==> src/rtl/secded_pkg.sv <==
// Shared SECDED helpers: check-width function, codeword layout helpers and width constants.
package secded_pkg;

    // Hamming check bits r (smallest with 2^r >= dw + r + 1) plus one overall-parity bit
    function automatic int unsigned ecc_width(input int unsigned dw);
        int unsigned r;
        r = 0;
        for (int unsigned i = 1; i < 31; i++) begin
            if (r == 0 && (32'd1 << i) >= dw + i + 1) r = i;
        end
        return r + 1;
    endfunction

    function automatic logic is_pow2(input int unsigned p);
        return (p != 0) && ((p & (p - 1)) == 0);
    endfunction

    // Codeword position of data bit k: every power-of-two position below it is skipped
    function automatic int unsigned data_pos(input int unsigned k);
        int unsigned p;
        p = k + 1;
        for (int unsigned i = 0; i < 31; i++) begin
            if ((32'd1 << i) <= p) p = p + 1;
        end
        return p;
    endfunction

    function automatic int unsigned cw_width(input int unsigned dw, input int unsigned ew);
        return dw + ew;
    endfunction

    function automatic int unsigned syn_width(input int unsigned ew);
        return ew - 1;
    endfunction

    localparam int unsigned DEF_DATA_WIDTH = 8;
    localparam int unsigned DEF_ECC_WIDTH  = ecc_width(DEF_DATA_WIDTH);
    localparam int unsigned DEF_CW_WIDTH   = cw_width(DEF_DATA_WIDTH, DEF_ECC_WIDTH);
    localparam int unsigned DEF_SYN_WIDTH  = syn_width(DEF_ECC_WIDTH);

endpackage

==> src/rtl/secded_stream_channel_decoder.sv <==
// Combinational SECDED decoder: syndrome/parity classification and single-bit correction.
module secded_decoder
    import secded_pkg::*;
#(
    parameter int unsigned DATA_WIDTH = 8,
    parameter int unsigned ECC_WIDTH  = 5
) (
    input  logic [DATA_WIDTH+ECC_WIDTH-1:0] codeword,
    output logic [DATA_WIDTH-1:0]           data_c,
    output logic                            single_err_c,
    output logic                            double_err_c
);

    localparam int unsigned CW_WIDTH  = cw_width(DATA_WIDTH, ECC_WIDTH);
    localparam int unsigned SYN_WIDTH = syn_width(ECC_WIDTH);
    localparam int unsigned IDX_W     = $clog2(CW_WIDTH);
    localparam int unsigned DIDX_W    = (DATA_WIDTH > 1) ? $clog2(DATA_WIDTH) : 1;

    logic [SYN_WIDTH-1:0] syndrome;
    logic                 parity_bad;
    logic [CW_WIDTH-1:0]  flip;
    logic [CW_WIDTH-1:0]  fixed;

    always_comb begin
        syndrome     = '0;
        flip         = '0;
        fixed        = codeword;
        data_c       = '0;
        single_err_c = 1'b0;
        double_err_c = 1'b0;
        parity_bad   = ^codeword;
        for (int unsigned p = 1; p < CW_WIDTH; p++) begin
            if (codeword[IDX_W'(p)]) syndrome = syndrome ^ SYN_WIDTH'(p);
        end
        for (int unsigned p = 1; p < CW_WIDTH; p++) begin
            if (syndrome == SYN_WIDTH'(p)) flip[IDX_W'(p)] = 1'b1;
        end
        // A syndrome past the last position can only come from a multi-bit error
        if (syndrome == '0) begin
            single_err_c = parity_bad;
        end else if (!parity_bad || 32'(syndrome) >= CW_WIDTH) begin
            double_err_c = 1'b1;
        end else begin
            fixed        = codeword ^ flip;
            single_err_c = 1'b1;
        end
        for (int unsigned k = 0; k < DATA_WIDTH; k++) begin
            data_c[DIDX_W'(k)] = fixed[IDX_W'(data_pos(k))];
        end
    end

endmodule

==> src/rtl/secded_stream_channel.sv <==
// Two-stage SECDED encode/decode stream channel with saturating error counters.
// Optional SECDED_ERR_INJECT_EN adds inj_mask, XORed into the captured stage-1 codeword.
module secded_stream_channel
    import secded_pkg::*;
#(
    parameter int unsigned DATA_WIDTH = 8,
    parameter int unsigned ECC_WIDTH  = 5,
    parameter int unsigned CNT_WIDTH  = 16
) (
    input  logic                            clk,
    input  logic                            rst,
    input  logic                            in_valid,
    output logic                            in_ready,
    input  logic [DATA_WIDTH-1:0]           in_data,
`ifdef SECDED_ERR_INJECT_EN
    input  logic [DATA_WIDTH+ECC_WIDTH-1:0] inj_mask,
`endif
    output logic                            out_valid,
    input  logic                            out_ready,
    output logic [DATA_WIDTH-1:0]           out_data,
    output logic                            out_single_err,
    output logic                            out_double_err,
    input  logic                            clear_counts,
    output logic [CNT_WIDTH-1:0]            single_err_count,
    output logic [CNT_WIDTH-1:0]            double_err_count
);

    localparam int unsigned CW_WIDTH  = cw_width(DATA_WIDTH, ECC_WIDTH);
    localparam int unsigned SYN_WIDTH = syn_width(ECC_WIDTH);
    localparam int unsigned IDX_W     = $clog2(CW_WIDTH);
    localparam int unsigned DIDX_W    = (DATA_WIDTH > 1) ? $clog2(DATA_WIDTH) : 1;

    if (ECC_WIDTH != ecc_width(DATA_WIDTH)) begin : g_bad_ecc_width
        $error("ECC_WIDTH does not match DATA_WIDTH");
    end

    logic                  s1_valid;
    logic [CW_WIDTH-1:0]   s1_cw;
    logic                  s1_ready;
    logic                  s2_ready;
    logic                  out_xfer;
    logic [CW_WIDTH-1:0]   enc_cw;
    logic [SYN_WIDTH-1:0]  enc_syn;
    logic [CW_WIDTH-1:0]   cw_in;
    logic [DATA_WIDTH-1:0] dec_data;
    logic                  dec_single;
    logic                  dec_double;

    assign s2_ready = !out_valid || out_ready;
    assign s1_ready = !s1_valid || s2_ready;
    assign in_ready = s1_ready;
    assign out_xfer = out_valid && out_ready;

    // Encoder: scatter data, derive check bits from the data-only syndrome, then overall parity
    always_comb begin
        enc_cw  = '0;
        enc_syn = '0;
        for (int unsigned k = 0; k < DATA_WIDTH; k++) begin
            enc_cw[IDX_W'(data_pos(k))] = in_data[DIDX_W'(k)];
        end
        for (int unsigned p = 1; p < CW_WIDTH; p++) begin
            if (enc_cw[IDX_W'(p)]) enc_syn = enc_syn ^ SYN_WIDTH'(p);
        end
        for (int unsigned i = 0; i < SYN_WIDTH; i++) begin
            enc_cw[IDX_W'(32'd1 << i)] = ^(enc_syn & SYN_WIDTH'(32'd1 << i));
        end
        enc_cw[0] = ^enc_cw;
    end

`ifdef SECDED_ERR_INJECT_EN
    assign cw_in = enc_cw ^ inj_mask;
`else
    assign cw_in = enc_cw;
`endif

    always_ff @(posedge clk) begin
        if (rst) begin
            s1_valid <= 1'b0;
            s1_cw    <= '0;
        end else if (s1_ready) begin
            s1_valid <= in_valid;
            if (in_valid) s1_cw <= cw_in;
        end
    end

    secded_decoder #(
        .DATA_WIDTH(DATA_WIDTH),
        .ECC_WIDTH (ECC_WIDTH)
    ) u_decoder (
        .codeword    (s1_cw),
        .data_c      (dec_data),
        .single_err_c(dec_single),
        .double_err_c(dec_double)
    );

    always_ff @(posedge clk) begin
        if (rst) begin
            out_valid      <= 1'b0;
            out_data       <= '0;
            out_single_err <= 1'b0;
            out_double_err <= 1'b0;
        end else if (s2_ready) begin
            out_valid <= s1_valid;
            if (s1_valid) begin
                out_data       <= dec_data;
                out_single_err <= dec_single;
                out_double_err <= dec_double;
            end
        end
    end

    // Counters advance only on an accepted output; clear beats a coincident count
    always_ff @(posedge clk) begin
        if (rst || clear_counts) begin
            single_err_count <= '0;
            double_err_count <= '0;
        end else if (out_xfer) begin
            if (out_single_err && single_err_count != '1)
                single_err_count <= single_err_count + CNT_WIDTH'(1);
            if (out_double_err && double_err_count != '1)
                double_err_count <= double_err_count + CNT_WIDTH'(1);
        end
    end

endmodule
==> config.mk <==
export PLATFORM = ihp-sg13g2
export DESIGN_NAME = secded_stream_channel
export DESIGN_NICKNAME = d
export VERILOG_FILES = /design/src/rtl/secded_pkg.sv /design/src/rtl/secded_stream_channel_decoder.sv /design/src/rtl/secded_stream_channel.sv
export SDC_FILE = /design/constraint.sdc
export NUM_CORES = 1
export LEC_CHECK = 0
export BUFFER_PORTS_ARGS = -buffer_cell sg13g2_buf_2
export CAP_MARGIN = 0
export CORE_MARGIN = 30
export CORE_UTILIZATION = 54
export CTS_CLUSTER_DIAMETER = 60
export DETAILED_ROUTE_END_ITERATION = 8
export GPL_TIMING_DRIVEN = 0
export HOLD_SLACK_MARGIN = 0.03
export PLACE_DENSITY = 0.78
export SKIP_CTS_REPAIR_TIMING = 1
export SLEW_MARGIN = 20
export SYNTH_ARGS = -nofsm -noshare
export SYNTH_HDL_FRONTEND = slang
export SYNTH_SLANG_ARGS = --single-unit
==> constraint.sdc <==
create_clock -name clk -period 2.05 [get_ports clk]
set_input_delay 0.1025 -clock clk [delete_from_list [all_inputs] [get_ports clk]]
set_output_delay 0.1025 -clock clk [all_outputs]
set_load 0.005 [all_outputs]
==> flow_summary_export.csv <==
group,metric,value,unit
critical_path,cp_common_cell,"xnor2_1",
cts,cts_tree,"done",
die,rows,27,
flow_run,cap_viol_max_count,0,
power,combPwrFrac,12.4,%
timing,maxSlewHeadroom,86.3,%
grt,antenna_found_initial,0,
power,ir_drop,5.40,mV
critical_path,slowest_stage,"xnor2_1",
critical_path,cp-start-kind,"register",
critical_path,critPathTopFamily,"XOR/XNOR gates",
grt,grt_pass1_vias,2902,
cells_and_area,n_antenna_cell,0,
power,power_density,381,nW/um^2
drt,drc,0,
drt,wl_metal3,4.82,mm
critical_path,end_kind,"register",
drt,drt_iter0_markers,186,
synthesis,yosysUniqueCellTypes,26,
cts,cts_buffer_depth,2,
critical_path,crit_chain,"xnor2_1, xnor2_1, xnor2_1, a221oi_1, nor4_2, a21o_1",
placement,dp_hpwl,9.09,mm
synthesis,postSynthCellCount,378,
cts,root_buffer,"buf_4",
die,die_y,165,um
grt,grt_overflow_total,0,
power,sw_frac_of_total,19.8,%
power,clkPwrFrac,32.4,%
synthesis,ys_top_cells_by_area,"dfrbpq_1 (47%), xnor2_1 (9.8%), nor2_1 (5.9%)",
cells_and_area,utilization,70.3,%
synthesis,synth_most_common_cell,"dfrbpq_1",
grt,grt_pass1_wl,18.1,mm
placement,postPlaceCellArea,6890,sq um
cts,cts_sinks,57,
cts,insertion_delay,0.33,ns
critical_path,crit_fanout,7,
drt,metal2Wirelength,6.27,mm
critical_path,critPathRequiredTime,2.26,ns
timing,fin_crit_sh,73.6,%
timing,worst_pin_slew,0.343,ns
synthesis,ys_warn_count,1,
timing,drv_fanout,1,
drt,wl_metal4,562,um
timing,fin_skew,0.00648,ns
drt,firstDrtPassIters,5,
timing,final-hold-violation-count,0,
synthesis,synth_top_cell_area_share,47.3,%
hold_path,whs_path_depth,3,
cts,numCtsBuffers,17,
synthesis,ys_seq_area_share,47.3,%
timing,setup_tns,0,ns
power,p_leak,0.239,uW
drt,final_antenna_net_count,0,
critical_path,slowest_delay,0.29,ns
power,p_seq_share,55.2,%
die,ioPinCount,57,
drt,vias,2952,
cells_and_area,layout.filler_cells,513,
drt,via_per_inst,5.53,
drt,wirelength,11.7,mm
cells_and_area,final_area,7470,sq um
grt,metal4_usage,0.270,%
synthesis,synth_area_leader_cell,"dfrbpq_1",
outcome,status,"finished, violations left",
critical_path,worst-setup-path-type,"reg -> reg",
placement,gp_congestion,0.504,
power,p_int,2290,uW
synthesis,yosys_most_used_dff,"dfrbpq_1",
critical_path,path_depth,6,
placement,dp.cells,501,
synthesis,synth.avg_cell_area,15.6,sq um
drt,routedWlPerCell,21.8,um
cts,cts_max_level,4,
timing,clock.fmax,662,MHz
die,start_util,55.5,%
synthesis,synth_area,5900,sq um
die,tap_cells,0,
die,die_area,27100,sq um
die,fp.coreArea,10600,sq um
placement,portBuffers,55,
power,p_sw,563,uW
timing,grt_setup_unrepaired,"no",
outcome,violations,"fanout limit",
die,die_w,165,um
timing,setup_violations,0,
grt,grtUsageTotal,5.96,%
synthesis,synth_common_cells,"dfrbpq_1 (57), nor2_1 (48), nand2_1 (43)",
cells_and_area,area.growth.synth_to_final,26.6,%
cells_and_area,drive_gt1_share,14.0,%
timing,hold_slack,0.0804,ns
timing,fin_crit,1.51,ns
timing,drv_slew,0,
grt,grt_max_degree,17,
synthesis,synth_seq_cells,57,
hold_path,hold_path_class,"in -> reg",
critical_path,crit_buf_inv,0,
grt,metal2_usage,15.5,%
critical_path,arrival,1.72,ns
critical_path,worst_r2r_path_depth,6,
cells_and_area,layout.nets,542,
grt,use_metal3,8.85,%
grt,grt.busiest_layer,"Metal2",
cts,clk_pin_slew,0.03,ns
cells_and_area,finalNonFillerCells,534,
[routing by layer]
layer | part of all wire (%) | vias to the layer above
Metal5 | 0.043 | -
Metal4 | 4.8 | 4
Metal3 | 41 | 100
Metal2 | 54 | 1288
Metal1 | - | 1560
[state kept, by name, indices dropped and copies added, names as in the netlist]
| register | flops |
|---|---|
| s1_cw | 13 |
| s1_valid | 1 |
| out_valid | 1 |
| out_data | 8 |
| out_double_err | 1 |
| double_err_count | 16 |
| single_err_count | 16 |
| out_single_err | 1 |
[layout make-up]
cell class                      count  area, sq um  share of cell area, %
Tie cell                           57          414                   5.54
Inverter                           20          109                   1.46
Clock buffer                       17          392                   5.25
Clock inverter                      7         38.1                  0.510
Buffer                             15          111                   1.48
Multi-Input combinational cell    285         2880                   38.6
Timing Repair Buffer               76          733                   9.81
Sequential cell                    57         2790                   37.4
[tightest hold or removal path: cells and delay by family]
kind	cells	cell delay (ns)
and+or+nand+nor	1	0.12
AOI/OAI and AO/OA	1	0.08
buffers and inverters	1	0.06
[placed cells by master (no fill, tap or decap)]
master / n
nor3_1: 25
inv_1: 27
buf_1: 26
nor4_1: 2
dlygate4sd3_1: 9
nand4_1: 13
xnor2_1: 40
tiehi: 57
buf_8: 16
nor2_1: 48
xor2_1: 23
dfrbpq_1: 57
and3_1: 2
nand2b_1: 3
nor4_2: 1
buf_2: 56
a221oi_1: 2
a21oi_1: 18
a21oi_2: 1
buf_4: 1
o21ai_1: 10
nand2_1: 43
and2_1: 8
a21o_1: 5
and4_1: 5
nand3_1: 31
nor2b_1: 1
mux2_1: 1
or2_1: 3
[metrics by stage]
| step | worst slack, ns | total power, uW |
|---|---|---|
| 2_1_floorplan | 0.798 | 1830 |
| 3_3_place_gp | 0.600 | 1900 |
| 3_5_place_dp | 0.563 | 1920 |
| 4_1_cts | 0.554 | 2860 |
| 5_1_grt | 0.423 | 2950 |
| 6_report | 0.540 | 2850 |
[path summary, 6_finish.rpt]
check | startpoint | end | slack [ns]
worst max-delay path | s1_cw[11] | out_single_err | 0.54
worst min-delay path | out_ready | out_valid | 0.08
worst max register to register | s1_cw[11] | out_single_err | 0.54
worst min register to register | out_data[4] | out_data[4] | 0.30
[power by group through the flow]
stage,logic [uW],clock network (uW),registers (uW)
4_1_cts,337,946,1570
3_3_place_gp,319,0,1580
3_5_place_dp,336,0,1590
6_report,354,924,1570
5_1_grt,389,989,1570
2_1_floorplan,249,0,1580
[kinds of logic after synthesis]
family,after synthesis,share of synthesized area [%]
mux,1,0.308
flops,57,47.3
xor+xnor,63,15.5
simple gates,185,26.9
compound gates,36,6.12
other cells,1,0.123
buf+inv,35,3.72
(Power assumes the default switching activity.)
